### config.mk
export PLATFORM = ihp-sg13g2
export DESIGN_NAME = obi_wb_bridge
export DESIGN_NICKNAME = d
export VERILOG_FILES = /design/src/rtl/processorci_bus_pkg.sv /design/src/rtl/obi_wb_bridge.sv
export SDC_FILE = /design/constraint.sdc
export NUM_CORES = 1
export LEC_CHECK = 0
export ABC_AREA = 0
export BUFFER_PORTS_ARGS = -buffer_cell sg13g2_buf_2
export CAP_MARGIN = 20
export CORE_UTILIZATION = 50
export DETAILED_ROUTE_END_ITERATION = 7
export GPL_TIMING_DRIVEN = 0
export PLACE_DENSITY_LB_ADDON = 0.15
export RECOVER_POWER = 50
export SKIP_CTS_REPAIR_TIMING = 1
export SLEW_MARGIN = 15
export SYNTH_ARGS = -nofsm -noshare
export SYNTH_HDL_FRONTEND = slang
export SYNTH_SLANG_ARGS = --single-unit
### constraint.sdc
create_clock -name clk -period 1.5 [get_ports clk]
set_clock_uncertainty 0.2 [all_clocks]
set_input_delay 0.375 -clock clk [delete_from_list [all_inputs] [get_ports clk]]
set_output_delay 0.375 -clock clk [all_outputs]
set_load 0.02 [all_outputs]
### src/rtl/processorci_bus_pkg.sv
// Shared types and constants for the processorci bus glue (OBI <-> Wishbone).
package processorci_bus_pkg;

  // Bridge FSM: wait for a request, run one Wishbone cycle, emit one response.
  typedef enum logic [1:0] {
    IDLE,
    BUSY,
    RESP
  } obi_wb_state_t;

  // Read data returned to the core when the Wishbone side never acknowledges.
  localparam logic [31:0] OBI_WB_ERR_DATA = 32'hDEAD_BEEF;

  // Width of a saturating counter that must hold 0..t; at least one bit so a
  // disabled timeout (t = 0) still yields a legal vector.
  function automatic int unsigned obi_wb_cnt_w(input int unsigned t);
    return (t > 0) ? $clog2(t + 1) : 1;
  endfunction

endpackage

### src/rtl/obi_wb_bridge.sv
// OBI request/grant/rvalid responder that turns each granted transaction into
// one Wishbone classic cycle, with a bounded ack timeout that reports an error
// so the core can never hang on a silent slave.
module obi_wb_bridge #(
  parameter int unsigned           ADDR_WIDTH     = 32,
  parameter int unsigned           DATA_WIDTH     = 32,
  parameter int unsigned           TIMEOUT_CYCLES = 1024,
  parameter logic [DATA_WIDTH-1:0] ERR_DATA       = processorci_bus_pkg::OBI_WB_ERR_DATA
) (
  input  logic                  clk,
  input  logic                  rst_n,
  // OBI side
  input  logic                  req_i,
  output logic                  gnt_o,
  input  logic [ADDR_WIDTH-1:0] addr_i,
  input  logic                  we_i,
  input  logic [3:0]            be_i,
  input  logic [DATA_WIDTH-1:0] wdata_i,
  output logic                  rvalid_o,
  output logic [DATA_WIDTH-1:0] rdata_o,
  output logic                  err_o,
  // Wishbone side
  output logic                  wb_cyc_o,
  output logic                  wb_stb_o,
  output logic                  wb_we_o,
  output logic [3:0]            wb_sel_o,
  output logic [ADDR_WIDTH-1:0] wb_addr_o,
  output logic [DATA_WIDTH-1:0] wb_data_o,
  input  logic [DATA_WIDTH-1:0] wb_data_i,
  input  logic                  wb_ack_i
);
  import processorci_bus_pkg::*;

  localparam int unsigned      CNT_W    = obi_wb_cnt_w(TIMEOUT_CYCLES);
  localparam bit               TO_EN    = (TIMEOUT_CYCLES != 0);
  localparam logic [CNT_W-1:0] CNT_LAST = CNT_W'(TIMEOUT_CYCLES - 1);

  obi_wb_state_t    state;
  logic [CNT_W-1:0] cnt;
  logic             timeout_hit;

  // Grant is purely combinational in IDLE so a request is accepted the same
  // cycle; held low during reset so nothing is accepted that will be dropped.
  assign gnt_o = rst_n & req_i & (state == IDLE);

  // Last waiting cycle reached with no ack; ack takes priority in the FSM.
  assign timeout_hit = TO_EN && (cnt == CNT_LAST);

  // Bridge FSM with all outputs registered; wb_* only load on IDLE->BUSY.
  always_ff @(posedge clk) begin
    if (!rst_n) begin
      state     <= IDLE;
      cnt       <= '0;
      rvalid_o  <= 1'b0;
      rdata_o   <= '0;
      err_o     <= 1'b0;
      wb_cyc_o  <= 1'b0;
      wb_stb_o  <= 1'b0;
      wb_we_o   <= 1'b0;
      wb_sel_o  <= '0;
      wb_addr_o <= '0;
      wb_data_o <= '0;
    end else begin
      rvalid_o <= 1'b0;
      case (state)
        IDLE: begin
          if (req_i) begin
            wb_addr_o <= addr_i;
            wb_we_o   <= we_i;
            wb_sel_o  <= be_i;
            wb_data_o <= wdata_i;
            wb_cyc_o  <= 1'b1;
            wb_stb_o  <= 1'b1;
            cnt       <= '0;
            state     <= BUSY;
          end
        end
        BUSY: begin
          if (wb_ack_i) begin
            wb_cyc_o <= 1'b0;
            wb_stb_o <= 1'b0;
            rdata_o  <= wb_we_o ? '0 : wb_data_i;
            err_o    <= 1'b0;
            rvalid_o <= 1'b1;
            state    <= RESP;
          end else if (timeout_hit) begin
            wb_cyc_o <= 1'b0;
            wb_stb_o <= 1'b0;
            rdata_o  <= ERR_DATA;
            err_o    <= 1'b1;
            rvalid_o <= 1'b1;
            state    <= RESP;
          end else if (cnt != '1) begin
            cnt <= cnt + 1'b1;
          end
        end
        RESP: begin
          // rvalid pulses here for one cycle; rdata/err hold until next response.
          state <= IDLE;
        end
        default: state <= IDLE;
      endcase
    end
  end

endmodule
==> summary by stage <==
CTS
The clock sink count is 117. The library cell used as clock root buffer is sg13g2_buf_4. The number of buffers created by CTS is 49.

The clock-pin transition on the worst setup and hold timing paths is 0.04 ns. The clock tree buffer depth is 3. The clock tree from TritonCTS is built. The clock latency reported for the late side of the worst-skew pair is 0.42 ns. The H-tree generated during clock tree synthesis spans 5 levels.

Setup path
The cell type group with the largest total delay on the critical path is simple AND/OR/NAND/NOR gates. The type of element launching the critical path is a flop. The kind of critical path is reg2out.

Traced cell by cell, the critical path runs through nand2b_2 -> nor2_2 -> buf_8 -> buf_16 -> buf_16 -> and2_2 -> buf_8. The largest stage delay on the critical path is 0.20 ns. The type of destination of the critical path is a primary output. The startpoint identified for the worst register-to-register timing path is cnt[9].

Data on the critical path is required at its endpoint by 0.92 ns. The maximum fanout along the worst path is 8. The critical path contains buffers and inverters numbering 4 combined. The endpoint identified for the worst register-to-register timing path is rdata_o[17]. The arrival time at the worst endpoint is 1.25 ns. The worst-case reg-to-reg path depth is 9.

The slowest stage of the critical path is the sg13g2_dfrbpq_2 cell. For flop-to-flop paths, the worst setup slack is -0.02 ns.

STA
Once routing completed, OpenROAD measured the worst setup slack at -0.328 ns. The number of pins exceeding their max-slew limit in the final report was 0. Setup repair after global routing could not meet its margin everywhere. The highest attainable clock frequency is 547 MHz. The number of max-fanout violations in the final report was 1. The post-route minimum period is 1.83 ns. The count of endpoints failing setup in the final report is 5. The slew of the pin with the lowest slew margin is 0.224 ns. Hold is met by 0.0175 ns. The hold violation count in the final report is 0. The final clock period utilization by the worst path is 122%.

The worst slew margin relative to its limit is 91.1%.

Yosys
sg13g2_dfrbpq_1 is the most common cell in the netlist. In this run, distinct cell masters in the synthesized netlist total 32. After synthesis the cells add up to 9540 sq um. The count of state elements after synthesis is 117. The XOR/XNOR share of the synthesized area is 0%. The complex-gate fraction of the synthesized area is 5.80%. The library cell with the largest summed area after synthesis is sg13g2_dfrbpq_1. Sorting the synthesized cells by how often they occur yields 117 x sg13g2_dfrbpq_1, 72 x sg13g2_and2_1, 70 x sg13g2_mux2_1. The leading register cell type out of synthesis is sg13g2_dfrbpq_1. The portion of the post-synthesis area used by sequential elements is 60.1%. The synthesized instance count is 469. The post-synthesis simple-gate area fraction is 15.7%. The dominant combinational cell family by area after synthesis is simple AND/OR/NAND/NOR gates. The post-synthesis average cell area is 20.3 sq um.

The number of warnings reported in the yosys synthesis log is 1. After synthesis, the cell types taking the most area are sg13g2_dfrbpq_1 60%, sg13g2_mux2_1 13%, sg13g2_and2_1 6.8%. The portion of netlist area occupied by mux cells is 13.3%. The top cell type's share of synthesized area is 60.1%.

Global route
The via count of the first global-routing pass is 4614. The total overflow left after global routing is 0. The initial antenna violation count came to 0. The wire length of the first global-routing pass is 32600 um. Across every metal layer, demand over resource in global routing totals 9.53%. Entering global routing, the biggest net connects 17 pins.

Power and ir drop
Summed over all cells, the static leakage comes to 381 nW. The largest voltage drop on the vdd net is 0.0126 V. The power spent charging and discharging nets is 1.47 mW. The share of total power dissipated in sequential elements is 55.8%. Of the total power, the share spent switching nets is 18.3%. In this run the power density over the cells is 540 nW/um^2. The total internal power is 6.58 mW. The logic gate share of total power is 12.3%.

The fraction of power consumed by the clock network is 31.9%.

Place
The routability congestion estimate is 0.578. Summed over all nets, the half-perimeter wirelength after detailed placement is 16900 um. Counting tap cells, the placed design contains a total of 818 instances.

The number of buffers inserted by port buffering is 208.

Route
The number of DRC markers in iteration 0 is 215. The number of iterations in the first detailed-routing pass is 4. The final routed wire length divided by cell count is 24.7 um.

The routed design has 24100 um of wire. After detailed routing, the number of remaining DRC violations is 0. The routed layout has 4903 vias. The post-detailed-route via-to-cell ratio is 5.02. In this run the remaining antenna-violating nets after routing total 0.

Cells and area
From synthesis to final layout, the design area changed by 56.1%. The diode insertion count for antenna repair is 0. The ratio of cells with drive above 1 in the final layout is 32.0%. After the flow finishes, the layout carries non-filler instances totaling 977.

The final-stage net count is 1073.

Worst hold path
The path with the worst hold slack has its endpoint at wb_data_o[3]. The classification of the worst-slack hold path is in2reg. The cell depth of the worst hold path is 3. In this run the most critical hold path is launched from wdata_i[3].

Floorplan
The design received a total of 0 well taps at floorplan. The full die area is 30000 sq um. In this run the count of I/O pins placed on the die edge is 211.

The horizontal die dimension is 173 um. The die height is 173 um. The number of cell rows is 36. The initial standard-cell utilization of the core is 50.9%. The placeable core region is 18700 sq um.

Job
The max capacitance violation total is 0.

Run status
The flow ran to the end, but the final reports show violations. The final reports fail on max-fanout violations, negative setup slack.
-- registers in the layout, indices dropped and copies added, names as in the netlist --
register,flops
rvalid_o,1
wb_addr_o,32
rdata_o,32
wb_stb_o,1
cnt,11
wb_we_o,1
wb_data_o,32
state,2
wb_sel_o,4
err_o,1
-- cell usage in the layout, fill, tap and decap left out, types with 2 or more instances in the layout --
cell                    n
sg13g2_o21ai_1         18
sg13g2_nand4_1          4
sg13g2_a21o_1           2
sg13g2_dfrbpq_1       111
sg13g2_a21oi_1         13
sg13g2_buf_2          222
sg13g2_and2_1          71
sg13g2_nor3_1           3
sg13g2_nand3_1         15
sg13g2_buf_8           22
sg13g2_buf_16           2
sg13g2_a21oi_2         10
sg13g2_a22oi_1          8
sg13g2_mux2_1          70
sg13g2_nand2b_1         3
sg13g2_nand2_2          2
sg13g2_nor2b_1         14
sg13g2_tiehi          117
sg13g2_dfrbpq_2         6
sg13g2_nor2_1          10
sg13g2_nor3_2           2
sg13g2_buf_1           63
sg13g2_nand2_1         28
sg13g2_nor2_2           2
sg13g2_or4_1            2
sg13g2_and4_1           2
sg13g2_inv_1           38
sg13g2_and3_1           2
sg13g2_dlygate4sd3_1   65
sg13g2_buf_4           42
-- final cells by class --
cell class,count,area (sq um)
fill,695,3850
timing repair buffer,334,3510
buffer,33,381
clock buffer,49,856
tie,117,849
multi-input combinational,289,3350
sequential,117,5740
clock inverter,11,59.9
inverter,27,147
-- kinds of logic (layout without fill, tap and decap cells) --
family | after synthesis | after routing
buf+inv | 62 | 454
other cells | 1 | 117
simple gates | 167 | 167
flops | 117 | 117
compound gates | 52 | 52
mux | 70 | 70
-- metal layers --
metal	track usage (%)	wire length [um]	part of all wire (%)
Metal2	24.8	13800	57
Metal5	0	7	0.029
Metal3	14.5	9690	40
Metal4	0.0749	678	2.8
-- tightest hold or removal path, stage by stage --
cell	delay [ns]
sg13g2_buf_2	0.06
sg13g2_mux2_1	0.11
sg13g2_and2_1	0.07
-- worst max-delay path by stage --
stage / slack (ns) / cells after the start / from / endpoint
4_1_cts: -0.90 / 7 / state[0] / gnt_o
3_5_place_dp: -0.65 / 8 / req_i / gnt_o
5_1_grt: -0.41 / 7 / state[0] / gnt_o
6_report: -0.33 / 7 / state[0] / gnt_o
3_3_place_gp: -0.37 / 7 / req_i / gnt_o
2_1_floorplan: 0.002 / 5 / req_i / gnt_o
-- power groups by stage --
| stage | clock network [mW] | logic [mW] | registers (mW) |
|---|---|---|---|
| after floorplan | 0 | 0.390 | 4.62 |
| after global placement | 0 | 0.764 | 4.52 |
| after detailed placement | 0 | 0.801 | 4.53 |
| after CTS | 2.58 | 0.807 | 4.49 |
| after global routing | 2.76 | 1.06 | 4.50 |
| final | 2.57 | 0.987 | 4.49 |
-- stage by stage --
step / setup slack, ns / TNS (ns) / area (sq um) / utilization (%) / total power, mW
2_1_floorplan: 0.00204 / 0 / 10400 / - / 5.01
3_3_place_gp: -0.375 / -9.00 / 12300 / 65.5 / 5.29
3_5_place_dp: -0.647 / -25.39 / 12500 / 66.5 / 5.33
4_1_cts: -0.901 / -14.44 / 13400 / 71.4 / 7.88
5_1_grt: -0.415 / -2.42 / 14900 / 79.5 / 8.32
6_report: -0.328 / -0.373 / 14900 / 79.5 / 8.05
Note: power is estimated with default switching activity, not from simulation.
